File: config.mk
export PLATFORM = asap7
export DESIGN_NAME = unidade_busca
export DESIGN_NICKNAME = d
export VERILOG_FILES = /design/src/rtl/unidade_busca.sv
export SDC_FILE = /design/constraint.sdc
export NUM_CORES = 1
export LEC_CHECK = 0
export BUFFER_PORTS_ARGS = -buffer_cell BUFx4_ASAP7_75t_R
export CORE_UTILIZATION = 40
export CORNER = WC
export CTS_CLUSTER_SIZE = 30
export DETAILED_ROUTE_END_ITERATION = 7
export HOLD_SLACK_MARGIN = 6.0
export SLEW_MARGIN = 20
export SYNTH_ARGS = -nofsm -noshare
export SYNTH_HDL_FRONTEND = slang
export SYNTH_SLANG_ARGS = --single-unit
File: constraint.sdc
# times in ps, capacitances in fF
create_clock -name clock -period 740 [get_ports clock]
set_input_delay 0 -clock clock [delete_from_list [all_inputs] [get_ports clock]]
set_output_delay 0 -clock clock [all_outputs]
set_load 2 [all_outputs]
File: src/rtl/unidade_busca.sv
// Instruction fetch stage: switch-loaded program memory, PC and a
// valid/ready instruction port with free-run, single-step, jump and HALT.
module unidade_busca #(
  parameter int          ADDR_W  = 4,
  parameter int          DEPTH   = 16,
  parameter logic [3:0]  HALT_OP = 4'hF
) (
  input  logic              clock,
  input  logic              reset,
  input  logic              load_en,
  input  logic [ADDR_W-1:0] load_addr,
  input  logic [7:0]        load_data,
  input  logic              run,
  input  logic              step,
  input  logic              instr_ready,
  input  logic              jump_en,
  input  logic [ADDR_W-1:0] jump_addr,
  output logic [7:0]        instr_out,
  output logic              instr_valid,
  output logic [ADDR_W-1:0] pc_out,
  output logic              halted
);

  typedef enum logic [1:0] {
    IDLE,
    FETCH,
    HOLD,
    HALT
  } state_t;

  state_t            state;
  logic              step_mode;
  logic [ADDR_W-1:0] pc;
  logic [7:0]        mem [DEPTH];

  assign pc_out = pc;

  always_ff @(posedge clock or posedge reset) begin
    if (reset) begin
      state       <= IDLE;
      step_mode   <= 1'b0;
      pc          <= '0;
      instr_out   <= 8'h00;
      instr_valid <= 1'b0;
      halted      <= 1'b0;
      for (int i = 0; i < DEPTH; i++)
        mem[i] <= 8'h00;
    end else begin
      unique case (state)
        IDLE: begin
          if (load_en)
            mem[load_addr] <= load_data;
          if (run) begin
            step_mode <= 1'b0;
            state     <= FETCH;
          end else if (step) begin
            step_mode <= 1'b1;
            state     <= FETCH;
          end
        end
        FETCH: begin
          instr_out   <= mem[pc];
          instr_valid <= 1'b1;
          state       <= HOLD;
        end
        HOLD: begin
          if (instr_ready) begin
            instr_valid <= 1'b0;
            // HALT keeps the PC on the halt instruction
            if (instr_out[7:4] == HALT_OP) begin
              halted <= 1'b1;
              state  <= HALT;
            end else begin
              pc    <= jump_en ? jump_addr : pc + ADDR_W'(1);
              state <= step_mode ? IDLE : FETCH;
            end
          end
        end
        HALT: begin
          if (run) begin
            pc     <= '0;
            halted <= 1'b0;
            state  <= IDLE;
          end
        end
        default: state <= IDLE;
      endcase
    end
  end

endmodule
==> reports/results.env, run 1 <==
WORSTSKEWPAIRLATENCY_PS=126
FULL_DIE_AREA_SQ_UM=357
H_TREE_LEVEL_COUNT=4
DRT_FIRST_PASS_ITERS=4
ENDPOINT_KIND='flip-flop'
DIEHEIGHT_UM=18.9
GRT_OVERFLOW=0
NETLIST_INSTANCES=761
CLKPWRFRAC=0.175
TIMING.CRITICAL_PATH.FROM_TYPE='flip-flop'
POWER.SHARE.SEQUENTIAL=0.390
FINALSETUPTNS_PS=0
AVERAGE_SIZE_OF_A_MAPPED_CELL_SQ_UM=0.150
AREA_GROWTH_SYN_TO_LAYOUT_PCT=14.9
SYNTH.YOSYS.SEQ_AREA_SHARE=0.481
FRACTION_OF_FINAL_LAYOUT_CELLS_WITH_DRIVE_STRENGTH_GREATER_THAN_1=0.384
P_SWITCHING_mW=0.320
TIMING_WORST_SETUP_PATH_TYPE='reg -> reg'
DRV.MAX_CAP_VIOLATION_COUNT=0
FIN_SKEW_PS=8.70
OUTCOME='complete, no violations'
IO_BUFFER_COUNT=36
REG2REG_TO='mem[127]$_DFFE_PP0P_'
CTS_SETUP_BUFFERS=0
VIOLATION_COUNT_AFTER_THE_FIRST_DETAILED_ROUTE_ITERATION=288
FILLCELLCOUNT=1416
DPL.HPWL_UM=1620
LAST_WEIGHTED_CONGESTION_VALUE_OF_THE_ROUTABILITY_DRIVEN_PLACER=0.577
HOLDCRITSTARTPOINT='load_en'
WORST_SETUP_HOLD_PATH_CLK_SLEW_PS=25
HOLDPATHSTAGES=4
VIASPERCELL=7.17
CTS.SINK_COUNT=145
CELL_INTERNAL_PWR_mW=0.647
YOSYS.CELL_TYPES.COUNT=32
YOSYS_WARNINGS=1
PLACEMENTROWS=62
ROUTED-VIA-COUNT=7869
TIMING.FINAL.SETUP_VIOLATIONS=0
SLEW_HEADROOM=0.275
CLK_PATH_BUF_DEPTH=2
POWER_FRAC_COMB=0.435
FIRST_GLOBAL_VIAS=6711
CRITPATHARRIVALTIME_PS=638
SYNTHESIS_STAGE_REGISTER_BIT_COUNT=145
POST_SYNTHESIS_INSTANCE_AREA_SQ_UM=114
WORST_EP_REQUIRED_TIME_PS=833
DRT.ANTENNA.VIOLATING_NETS=0
CLOCK_TREE.ROOT_CELL='BUFx4_ASAP7_75t_R'
TOTAL_LEAKAGE_POWER_nW=1260
WORST_SLEW_PIN_SLEW_PS=232
MIN_DELAY_WORST_ENDPOINT='mem[53]$_DFFE_PP0P_'
CTSHOLDBUFFERS=49
INITIAL_CORE_UTIL=0.405
CRITICAL_PATH.MAX_FANOUT=16
HOLD_PATH.CLASS='in -> reg'
PEAKVDDDROP_mV=2.34
TIMING_MAX_TRANSITION_VIOLATIONS_FINAL=0
DOMINANT_REGISTER_CELL_IN_THE_SYNTHESIZED_NETLIST='DFFASRHQNx1_ASAP7_75t_R'
PLACEMENT.CELL_AREA_SQ_UM=122
R2R_CELLS=6
CTS_TREE='done'
FINAL_ROUTED_WIRE_LENGTH_DIVIDED_BY_CELL_COUNT_UM=2.34
TIMING_HOLD_VIOLATIONS_FINAL=0
FP.DIEW_UM=18.9
WIRE_LENGTH_OF_THE_FIRST_GLOBAL_ROUTING_PASS_UM=3910
PWR_DENSITY_CELL_nW_PER_UM2=7380
NUMCTSBUFFERS=17
SYNTH-ASYNC-RESET-RATIO=1.00
GRT_START_MAX_NET_PINS=112
FINAL_AREA_SQ_UM=131
R2R_SETUP_SLACK_PS=195
RSZ0062_AT_GRT='no'
WORSTSETUPSTARTPOINT='state[1]$_DFFE_PP0P_'
POSTROUTEWIRELENGTH_UM=2570
REG2REG_FROM='state[1]$_DFFE_PP0P_'
MAX_FREQ_MHz=1840
LAYOUT_MIN_CYCLE_TIME_PS=545
PERIOD_SHARE=0.736
FIN_NETS=984
COUNT_OF_BOUNDARY_I_O_PINS=37
DRCVIOLATIONCOUNT=0
POWER.SHARE.SWITCHING=0.331
FP.COREAREA_SQ_UM=282
GROUTE.USAGE.OVERALL=0.0873
ANTENNADIODECOUNT=0
## power by group through the flow
stage               Sequential, mW  Clock, mW  Combinational (mW)
finish                       0.378      0.170               0.421
CTS                          0.378      0.172               0.415
floorplan                    0.374          0               0.370
detailed placement           0.382          0               0.404
global route                 0.383      0.177               0.441
global placement             0.382          0               0.401
## flip-flops by register name, summed over array words and instances, names as in the netlist
signal / flops
step_mode: 1
mem: 128
instr_out: 8
pc_out: 4
halted: 1
state: 2
instr_valid: 1
## cell families (layout without fill, tap and decap cells)
logic type / Yosys count / after routing / synth area share
buffers and inverters: 126 / 195 / 0.0846
other: 1 / 145 / 0.000383
AND/OR/NAND/NOR: 195 / 195 / 0.158
AO/OA/AOI/OAI: 294 / 294 / 0.277
flip-flops: 145 / 145 / 0.481
## layout by cell type (no fill, tap or decap), types with 4 or more instances in the layout
master and instances:
AND2x2_ASAP7_75t_R 27, AND3x1_ASAP7_75t_R 8, AO21x1_ASAP7_75t_R 48, AO221x1_ASAP7_75t_R 10, AO32x1_ASAP7_75t_R 4, AOI21x1_ASAP7_75t_R 23, BUFx10_ASAP7_75t_R 16, BUFx2_ASAP7_75t_R 50
BUFx4_ASAP7_75t_R 37, DFFASRHQNx1_ASAP7_75t_R 145, INVx1_ASAP7_75t_R 65, INVx4_ASAP7_75t_R 4, INVx5_ASAP7_75t_R 4, INVx6_ASAP7_75t_R 5, NAND2x1_ASAP7_75t_R 138, NAND2x2_ASAP7_75t_R 6
OA211x2_ASAP7_75t_R 18, OA21x2_ASAP7_75t_R 173, OA222x2_ASAP7_75t_R 16, OR3x1_ASAP7_75t_R 7, TIEHIx1_ASAP7_75t_R 145
## cells in the mapped netlist (2+ instances only)
library cell             instances  area [sq um]
NAND2x1_ASAP7_75t_R            138          12.1
AND4x1_ASAP7_75t_R               2         0.204
AOI21x1_ASAP7_75t_R             23          2.68
DFFASRHQNx1_ASAP7_75t_R        145          55.0
NAND2x2_ASAP7_75t_R              6         0.875
BUFx6f_ASAP7_75t_R              12          1.75
BUFx12f_ASAP7_75t_R              6          1.57
INVx1_ASAP7_75t_R               66          2.89
OA211x2_ASAP7_75t_R             18          2.10
INVx2_ASAP7_75t_R                3         0.175
AND2x2_ASAP7_75t_R              27          2.36
AND5x2_ASAP7_75t_R               2         0.583
AO21x1_ASAP7_75t_R              48          4.20
BUFx2_ASAP7_75t_R               22          1.60
OA222x2_ASAP7_75t_R             16          2.80
AO32x1_ASAP7_75t_R               4         0.467
AND3x1_ASAP7_75t_R               8         0.700
AO221x1_ASAP7_75t_R             10          1.46
OR3x1_ASAP7_75t_R                7         0.612
BUFx4f_ASAP7_75t_R               6         0.700
OA21x2_ASAP7_75t_R             173          17.7
BUFx3_ASAP7_75t_R                9         0.787
## through the flow
stage / hold WS, ps / util / power, mW / instances / setup slack (ps)
after floorplan: 14.8 / - / 0.743 / 905 / 47.6
after global routing: 6.19 / 0.466 / 1.00 / 1098 / 180
final: 11.3 / 0.466 / 0.969 / 1098 / 195
after CTS: 6.24 / 0.463 / 0.965 / 1095 / 199
after detailed placement: 58.4 / 0.432 / 0.785 / 1014 / 226
after global placement: 59.4 / 0.432 / 0.783 / 1014 / 227
## final cells by class
cell class | count | area [sq um] | share of cell area
Multi-Input combinational cell | 489 | 49.6 | 0.378
Tie cell | 145 | 6.34 | 0.0483
Clock inverter | 13 | 1.28 | 0.00977
Clock buffer | 19 | 3.72 | 0.0283
Sequential cell | 145 | 55.0 | 0.418
Inverter | 71 | 3.30 | 0.0251
Timing Repair Buffer | 92 | 8.49 | 0.0646
Tap cell | 124 | 3.62 | 0.0275
## worst max-delay path by stage
stage,end,slack (ps),cells after the start
final,mem[127]$_DFFE_PP0P_,195,6
after global placement,mem[101]$_DFFE_PP0P_,227,5
after CTS,mem[127]$_DFFE_PP0P_,199,6
after global routing,mem[127]$_DFFE_PP0P_,180,6
after floorplan,halted$_DFFE_PP0P_,48,1
after detailed placement,mem[101]$_DFFE_PP0P_,226,5
## layer usage
| layer | wire length, um | part of all wire | up-vias | track usage |
|---|---|---|---|---|
| M1 | - | - | 2845 | - |
| M5 | 31 | 0.012 | 0 | 0.0164 |
| M6 | 0 | 0 | 0 | 0 |
| M3 | 1230 | 0.48 | 395 | 0.165 |
| M4 | 196 | 0.076 | 23 | 0.0181 |
| M2 | 1110 | 0.43 | 4606 | 0.230 |
| M7 | 0 | 0 | - | 0 |
## critical path, stage by stage, from the launching register on
cell and delay (ps):
DFFASRHQNx1_ASAP7_75t_R 144, INVx2_ASAP7_75t_R 50, OR5x1_ASAP7_75t_R 94, OR3x1_ASAP7_75t_R 119
NAND2x1_ASAP7_75t_R 38, OA21x2_ASAP7_75t_R 38, BUFx2_ASAP7_75t_R 27
Power figures use the tool's default switching activity.
==> inputs of run 2 (changes only) <==
- ABC_AREA: not set -> 1
- clock period: 740 -> 450 ps (I/O delays scaled with it)
==> reports/results.env, run 2 <==
FINAL_ROUTED_WIRE_LENGTH_DIVIDED_BY_CELL_COUNT_UM=2.20  # -5.8%
LARGEST_REGISTER_FF_COUNT=128  # unchanged
DR_WL_M4_UM=191  # -2.6%
VIASPERCELL=6.74  # -5.9%
SYNTHESIS_STAGE_REGISTER_BIT_COUNT=145  # unchanged
CRITICAL_PATH.CELL_CHAIN='INVx3 > BUFx3 > AO21x1 > AND3x1 > AOI21x1 > BUFx2 > OAI21x1 > BUFx2'
FP.DIEW_UM=19.6  # +3.6%
ROUTED-VIA-COUNT=8096  # +2.9%
ENDPOINT_KIND='flip-flop'
CTS_TREE='done'
WIRE_LENGTH_OF_THE_FIRST_GLOBAL_ROUTING_PASS_UM=4120  # +5.4%
DPL.HPWL_UM=1860  # +15%
TIMING.HOLD.WS_PS=11.8  # +0.500 ps
SYNTH_TOP_CELLS_BY_COUNT='179 x OAI21x1_ASAP7_75t_R, 145 x DFFASRHQNx1_ASAP7_75t_R, 141 x NAND2x1_ASAP7_75t_R'
TIMING.FINAL.SETUP_VIOLATIONS=0  # unchanged
PLACEMENT.CELL_AREA_SQ_UM=132  # +8.4%
TIMING.CRITICAL_PATH.FROM_TYPE='flip-flop'
SLEW_HEADROOM=0.443  # +0.168
POST_SYNTHESIS_INSTANCE_AREA_SQ_UM=124  # +8.2%
WORSTSKEWPAIRLATENCY_PS=128  # +2 ps
GRT_OVERFLOW=0  # unchanged
ANTENNADIODECOUNT=0  # unchanged
IO_BUFFER_COUNT=36  # unchanged
FP.COREAREA_SQ_UM=303  # +7.5%
NUMCTSBUFFERS=17  # unchanged
MULTI_INPUT_GATE_AREA_IN_THE_FINAL_LAYOUT_SQ_UM=56.1  # +13%
FRACTION_OF_FINAL_LAYOUT_CELLS_WITH_DRIVE_STRENGTH_GREATER_THAN_1=0.197  # -0.187
CTS.SINK_COUNT=145  # unchanged
FINAL_CELL_MIX='179 x OAI21x1_ASAP7_75t_R, 145 x DFFASRHQNx1_ASAP7_75t_R, 145 x TIEHIx1_ASAP7_75t_R'
WL_M3_UM=1320  # +7.8%
LIBRARY_CELL_OCCUPYING_THE_MOST_AREA_IN_THE_POST_SYNTHESIS_NETLIST='DFFASRHQNx1_ASAP7_75t_R'
H_TREE_LEVEL_COUNT=4  # unchanged
POSTROUTEWIRELENGTH_UM=2640  # +3.0%
FILLCELLCOUNT=1632  # +15%
VIOLATION_COUNT_AFTER_THE_FIRST_DETAILED_ROUTE_ITERATION=163  # -43%
DRCVIOLATIONCOUNT=0  # unchanged
YOSYS_WARNINGS=1  # unchanged
FIRST_GLOBAL_VIAS=7217  # +7.5%
TIMING_WORST_SETUP_PATH_TYPE='reg -> reg'
SYNTH_TOP_CELLS_BY_AREA='DFFASRHQNx1_ASAP7_75t_R 44%, OAI21x1_ASAP7_75t_R 17%, NAND2x1_ASAP7_75t_R 10%'
FINAL_CORE_UTIL=0.470  # +0.00442
WORST_EP_REQUIRED_TIME_PS=544  # -289 ps
FIN_NETS=1083  # +10%
WORST_SETUP_HOLD_PATH_CLK_SLEW_PS=25  # about the same
GRT_START_MAX_NET_PINS=81  # -28%
OUTCOME='complete, no violations'
CRIT_TOP_CELL='BUFx2_ASAP7_75t_R'
DRT.ANTENNA.VIOLATING_NETS=0  # unchanged
DPL.CELL_COUNT=1102  # +8.7%
TOP_LAYER_REACHED_BY_SIGNAL_WIRES='M5'
REG_AREA_SQ_UM=55.0  # unchanged
CRITPATHARRIVALTIME_PS=523  # -115 ps
PLACEMENTROWS=64  # +3.2%
LAYOUT.CELLS.MOST_COMMON='OAI21x1_ASAP7_75t_R'
FIN_SKEW_PS=8.86  # +0.166 ps
CRITICAL_PATH.SLOWEST_CELL='DFFASRHQNx1_ASAP7_75t_R'
GROUTE.USAGE.OVERALL=0.0875  # +0.000195
TIMING_HOLD_VIOLATIONS_FINAL=0  # unchanged
M2_LENGTH_UM=1090  # -1.4%
LAST_WEIGHTED_CONGESTION_VALUE_OF_THE_ROUTABILITY_DRIVEN_PLACER=0.555  # -3.9%
TIMING_MAX_TRANSITION_VIOLATIONS_FINAL=0  # unchanged
WORST_SLEW_PIN_SLEW_PS=178  # -53.7 ps
DRV.MAX_CAP_VIOLATION_COUNT=0  # unchanged
FINALSETUPTNS_PS=0  # unchanged
SYNTH.YOSYS.SEQ_AREA_SHARE=0.444  # -0.0364
SYNTH_MOST_COMMON_CELL='OAI21x1_ASAP7_75t_R'
DRT_FIRST_PASS_ITERS=4  # unchanged
AREA_GROWTH_SYN_TO_LAYOUT_PCT=15.3
FULL_DIE_AREA_SQ_UM=384  # +7.3%
PWR_DENSITY_CELL_nW_PER_UM2=10800  # +47%
RSZ0062_AT_GRT='no'
REGISTERS.TOP_BY_FF_COUNT='mem'
CRITICAL_PATH.MAX_FANOUT=16  # unchanged
POST_LAYOUT_NONFILLER_INSTANCES=1201  # +9.4%
CLOCK_TREE.ROOT_CELL='BUFx4_ASAP7_75t_R'
YOSYS.CELL_TYPES.COUNT=29  # -9.4%
DOMINANT_REGISTER_CELL_IN_THE_SYNTHESIZED_NETLIST='DFFASRHQNx1_ASAP7_75t_R'
TIMING.CRITICAL_PATH.MAX_DELAY_FAMILY='buffers and inverters'
CLK_PATH_BUF_DEPTH=2  # unchanged
DIEHEIGHT_UM=19.6  # +3.6%
CRIT_PATH_MAX_INCR_DELAY_PS=124  # -20 ps
AVERAGE_SIZE_OF_A_MAPPED_CELL_SQ_UM=0.150  # about the same
MAX_FREQ_MHz=2330  # +27%
HOLD_PATH.CLASS='in -> reg'
LAYOUT_MIN_CYCLE_TIME_PS=429  # -116 ps
NETLIST_INSTANCES=824  # +8.3%
COUNT_OF_BOUNDARY_I_O_PINS=37  # unchanged
PEAKVDDDROP_mV=2.94  # +25%
CRITICAL_PATH_BUF_INV_COUNT=4  # +2
FINAL_AREA_SQ_UM=143  # +8.5%
SYNTH_TOP_AREA_SHARE=0.444  # -0.0364
PERIOD_SHARE=0.954  # +0.217
INITIAL_CORE_UTIL=0.408  # +0.00249
SYNTH-ASYNC-RESET-RATIO=1.00  # unchanged
TOTAL_LEAKAGE_POWER_nW=1310  # +4.1%
## run 2: logic make-up after synthesis
logic type / synth area share
buffers and inverters: 0.102
DFF: 0.444
and+or+nand+nor: 0.173
AOI/OAI and AO/OA: 0.280
other: 0.000354
## run 2: path summary, 6_finish.rpt
| path | start | slack, ps | endpoint | cells past startpoint |
|---|---|---|---|---|
| worst max-delay path | pc_out[0]$_DFFE_PP0P_ | 21 | pc_out[2]$_DFFE_PP0P_ | 8 |
| worst min-delay path | instr_ready | 12 | instr_valid$_DFFE_PP0P_ | 7 |
| worst max register to register | pc_out[0]$_DFFE_PP0P_ | 21 | pc_out[2]$_DFFE_PP0P_ | 8 |
| worst min register to register | mem[64]$_DFFE_PP0P_ | 81 | mem[64]$_DFFE_PP0P_ | 1 |
| max in group asynchronous | reset | 270 | mem[117]$_DFFE_PP0P_ | 8 |
| min in group asynchronous | reset | 31 | halted$_DFFE_PP0P_ | 7 |
## run 2: repair_timing
item	4_1_cts	5_1_grt
hold buffers	64	1
hold endpoints to repair	217	1
setup buffers	0	2
endpoints found under the setup margin	0	10
## run 2: tightest hold or removal path: stages
cell and delay (ps):
BUFx2_ASAP7_75t_R 19, BUFx2_ASAP7_75t_R 23, BUFx2_ASAP7_75t_R 23, BUFx4_ASAP7_75t_R 32
BUFx2_ASAP7_75t_R 26, AOI22x1_ASAP7_75t_R 12, BUFx2_ASAP7_75t_R 27
## run 2: power breakdown
group / internal, mW / switching, mW / total (mW)
logic: 0.246 / 0.360 / 0.607
clock network: 0.156 / 0.125 / 0.281
registers: 0.541 / 0.118 / 0.659
total: 0.943 / 0.603 / 1.55
## run 2: cell type report
cell class,count,share of cell area
inverters,109,0.0351
clock inverters,10,0.00644
clock buffers,22,0.0287
flip-flops and latches,145,0.386
tie cells,145,0.0445
well taps,128,0.0262
multi-input cells,514,0.393
repair buffers,128,0.0804
## run 2: through the flow
step	setup slack, ps	total power [mW]
final	20.9	1.55
after global routing	4.96	1.61
after CTS	0.123	1.55
after detailed placement	48.6	1.25
after global placement	54.6	1.25
after floorplan	72.6	1.15
## run 2: metal layers
metal / vias up / GRT usage
M1: 2986 / -
M2: 4711 / 0.216
M3: 371 / 0.176
M4: 28 / 0.0198
M5: 0 / 0.0159
M6: 0 / 0
M7: - / 0
==> inputs of run 3 (changes only) <==
- ABC_AREA: 1 -> not set
- ABC_CLOCK_PERIOD_IN_PS: not set -> 450
==> reports/results.env, run 3 (synthesis gave the netlist of run 1 again) <==
CTS_TREE='done'
DRCVIOLATIONCOUNT=0  # unchanged
ENDPOINT_KIND='flip-flop'
FIRST_GLOBAL_VIAS=6939  # -3.9%
CRITICAL_PATH_BUF_INV_COUNT=2  # -2
TIMING_MAX_TRANSITION_VIOLATIONS_FINAL=0  # unchanged
ANTENNADIODECOUNT=0  # unchanged
FINALSETUPTNS_PS=0  # unchanged
DR_WL_M4_UM=214  # +12%
LAYOUT_MIN_CYCLE_TIME_PS=438  # +8.76 ps
INITIAL_CORE_UTIL=0.405  # -0.00249
WORSTSKEWPAIRLATENCY_PS=128  # about the same
IO_BUFFER_COUNT=36  # unchanged
PWR_DENSITY_CELL_nW_PER_UM2=11900  # +9.8%
TIMING.FINAL.SETUP_VIOLATIONS=0  # unchanged
MAX_FREQ_MHz=2280  # -2.0%
WORST_SETUP_HOLD_PATH_CLK_SLEW_PS=26  # about the same
VIASPERCELL=7.11  # +5.5%
DRT.ANTENNA.VIOLATING_NETS=0  # unchanged
OUTCOME='complete, no violations'
COUNT_OF_BOUNDARY_I_O_PINS=37  # unchanged
FINAL_CELL_MIX='173 x OA21x2_ASAP7_75t_R, 145 x DFFASRHQNx1_ASAP7_75t_R, 145 x TIEHIx1_ASAP7_75t_R'
DIEHEIGHT_UM=18.9  # -3.5%
LARGEST_REGISTER_FF_COUNT=128  # unchanged
DRV.MAX_CAP_VIOLATION_COUNT=0  # unchanged
FINAL_CORE_UTIL=0.481  # +0.0113
FULL_DIE_AREA_SQ_UM=357  # -6.8%
TIMING_WORST_SETUP_PATH_TYPE='reg -> reg'
RSZ0062_AT_GRT='no'
WL_M3_UM=1280  # -3.7%
WORST_SLEW_PIN_SLEW_PS=208  # +30.2 ps
CRITICAL_PATH.SLOWEST_CELL='DFFASRHQNx1_ASAP7_75t_R'
POWER_FRAC_COMB=0.443  # +0.051
PEAKVDDDROP_mV=4.21  # +43%
TIMING.CRITICAL_PATH.MAX_DELAY_FAMILY='compound AO/OA/AOI/OAI gates'
CRIT_PATH_MAX_INCR_DELAY_PS=107  # -17 ps
GRT_OVERFLOW=0  # unchanged
PLACEMENT.CELL_AREA_SQ_UM=125  # -5.5%
FRACTION_OF_FINAL_LAYOUT_CELLS_WITH_DRIVE_STRENGTH_GREATER_THAN_1=0.405  # +0.209
PLACE_WS_PS=25.5  # -23.1 ps
GRT_START_MAX_NET_PINS=82  # +1.2%
P_SWITCHING_mW=0.547  # -9.3%
FP.COREAREA_SQ_UM=282  # -7.0%
CRITPATHARRIVALTIME_PS=532  # +9 ps
ROUTED-VIA-COUNT=8057  # -0.48%
TIMING_HOLD_VIOLATIONS_FINAL=0  # unchanged
FIN_NETS=1019  # -5.9%
GROUTE.USAGE.OVERALL=0.0905  # +0.00293
POSTROUTEWIRELENGTH_UM=2620  # -0.79%
CRITICAL_PATH.MAX_FANOUT=20  # +4
CTS_SETUP_BUFFERS=0  # unchanged
LAST_WEIGHTED_CONGESTION_VALUE_OF_THE_ROUTABILITY_DRIVEN_PLACER=0.569  # +2.5%
NUMCTSBUFFERS=17  # unchanged
WORST_EP_REQUIRED_TIME_PS=545  # about the same
POWER.SHARE.SEQUENTIAL=0.380  # -0.046
AREA_GROWTH_SYN_TO_LAYOUT_PCT=18.8
VIOLATION_COUNT_AFTER_THE_FIRST_DETAILED_ROUTE_ITERATION=264  # +62%
SLEW_HEADROOM=0.348  # -0.0945
CELL_INTERNAL_PWR_mW=1.07  # +13%
CLK_PATH_BUF_DEPTH=2  # unchanged
CRITICAL_PATH.CELL_CHAIN='BUFx6f > BUFx6f > NAND2x1 > OA21x2 > OA222x2 > OA211x2 > AO221x1'
DPL.HPWL_UM=1700  # -8.5%
CRIT_TOP_CELL='BUFx6f_ASAP7_75t_R'
LAYOUT.CELLS.MOST_COMMON='OA21x2_ASAP7_75t_R'
PLACEMENTROWS=62  # -3.1%
SETUP_WS_PS=12.1  # -8.76 ps
DRT_FIRST_PASS_ITERS=5  # +1
PERIOD_SHARE=0.973  # +0.0195
POWER.SHARE.SWITCHING=0.338  # -0.0516
FP.DIEW_UM=18.9  # -3.5%
FINAL_ROUTED_WIRE_LENGTH_DIVIDED_BY_CELL_COUNT_UM=2.31  # +5.2%
WIRE_LENGTH_OF_THE_FIRST_GLOBAL_ROUTING_PASS_UM=4020  # -2.3%
FIN_SKEW_PS=8.88  # +0.0129 ps
H_TREE_LEVEL_COUNT=4  # unchanged
CLOCK_TREE.ROOT_CELL='BUFx4_ASAP7_75t_R'
REGISTERS.TOP_BY_FF_COUNT='mem'
M2_LENGTH_UM=1090  # unchanged
TOTAL_LEAKAGE_POWER_nW=1310  # +0.31%
HOLD_PATH.CLASS='in -> reg'
TIMING.CRITICAL_PATH.FROM_TYPE='flip-flop'
CTS.SINK_COUNT=145  # unchanged
CLKPWRFRAC=0.177  # -0.005
FINAL_AREA_SQ_UM=136  # -4.8%
run 3: changes by cell type in the layout (fill, tap and decap cells not counted), sizes merged, moves of 6 or more:
cell     change
AO221       +10
OA21       +170
AO21        +45
INV         -41
CKINVDC      +8
AOI21       -65
NOR2        -23
BUF          -6
AOI22       -19
OA222       +16
OA211       +18
NAND3        -9
OAI21      -179
run 3: final timing paths:
path	from	end	slack, ps	cells past startpoint
setup / recovery	pc_out[0]$_DFFE_PP0P_	instr_out[2]$_DFFE_PP0P_	12	7
hold reg to reg	instr_valid$_DFFE_PP0P_	instr_valid$_DFFE_PP0P_	85	1
hold / removal	load_addr[0]	mem[122]$_DFFE_PP0P_	11	6
setup reg to reg	pc_out[0]$_DFFE_PP0P_	instr_out[2]$_DFFE_PP0P_	12	7
max in group asynchronous	reset	mem[10]$_DFFE_PP0P_	304	7
min in group asynchronous	reset	instr_out[0]$_DFFE_PP0P_	37	7
run 3: layout make-up:
cell class	count	area, sq um
Clock inverter	15	3.43
Timing Repair Buffer	127	11.1
Multi-Input combinational cell	489	49.6
Fill cell	1437	146
Clock buffer	17	3.37
Tie cell	145	6.34
Inverter	71	3.34
Sequential cell	145	55.0
Tap cell	124	3.62
run 3: tightest hold or removal path, cell delays in order:
cell                 delay (ps)
BUFx2_ASAP7_75t_R            19
BUFx4_ASAP7_75t_R            36
OR3x1_ASAP7_75t_R            24
BUFx3_ASAP7_75t_R            40
NAND2x1_ASAP7_75t_R          17
OA21x2_ASAP7_75t_R           24
run 3: metrics by stage:
step | power (mW) | instances | hold slack, ps
final | 1.62 | 1133 | 11.1
after global placement | 1.31 | 1046 | 57.6
after floorplan | 1.22 | 905 | 14.8
after global routing | 1.67 | 1133 | 7.79
after detailed placement | 1.32 | 1046 | 56.6
after CTS | 1.62 | 1130 | 6.24
run 3: power groups by stage:
stage | clock network (mW) | registers (mW) | logic [mW]
2_1_floorplan | 0 | 0.612 | 0.607
3_3_place_gp | 0 | 0.622 | 0.692
3_5_place_dp | 0 | 0.621 | 0.695
4_1_cts | 0.290 | 0.615 | 0.713
5_1_grt | 0.300 | 0.623 | 0.750
6_report | 0.287 | 0.615 | 0.716
run 3: per-layer routing:
layer  part of all wire  up-vias  GRT usage
M3                 0.49      432      0.178
M2                 0.42     4676      0.227
M6                    0        0          0
M5                0.014        0     0.0178
M1                    -     2915          -
M7                    0        -          0
M4                0.082       34     0.0201
run 3: repair_timing:
action	in CTS	in global routing
hold endpoints to repair	218	6
hold buffers	52	3
endpoints found under the setup margin	0	1
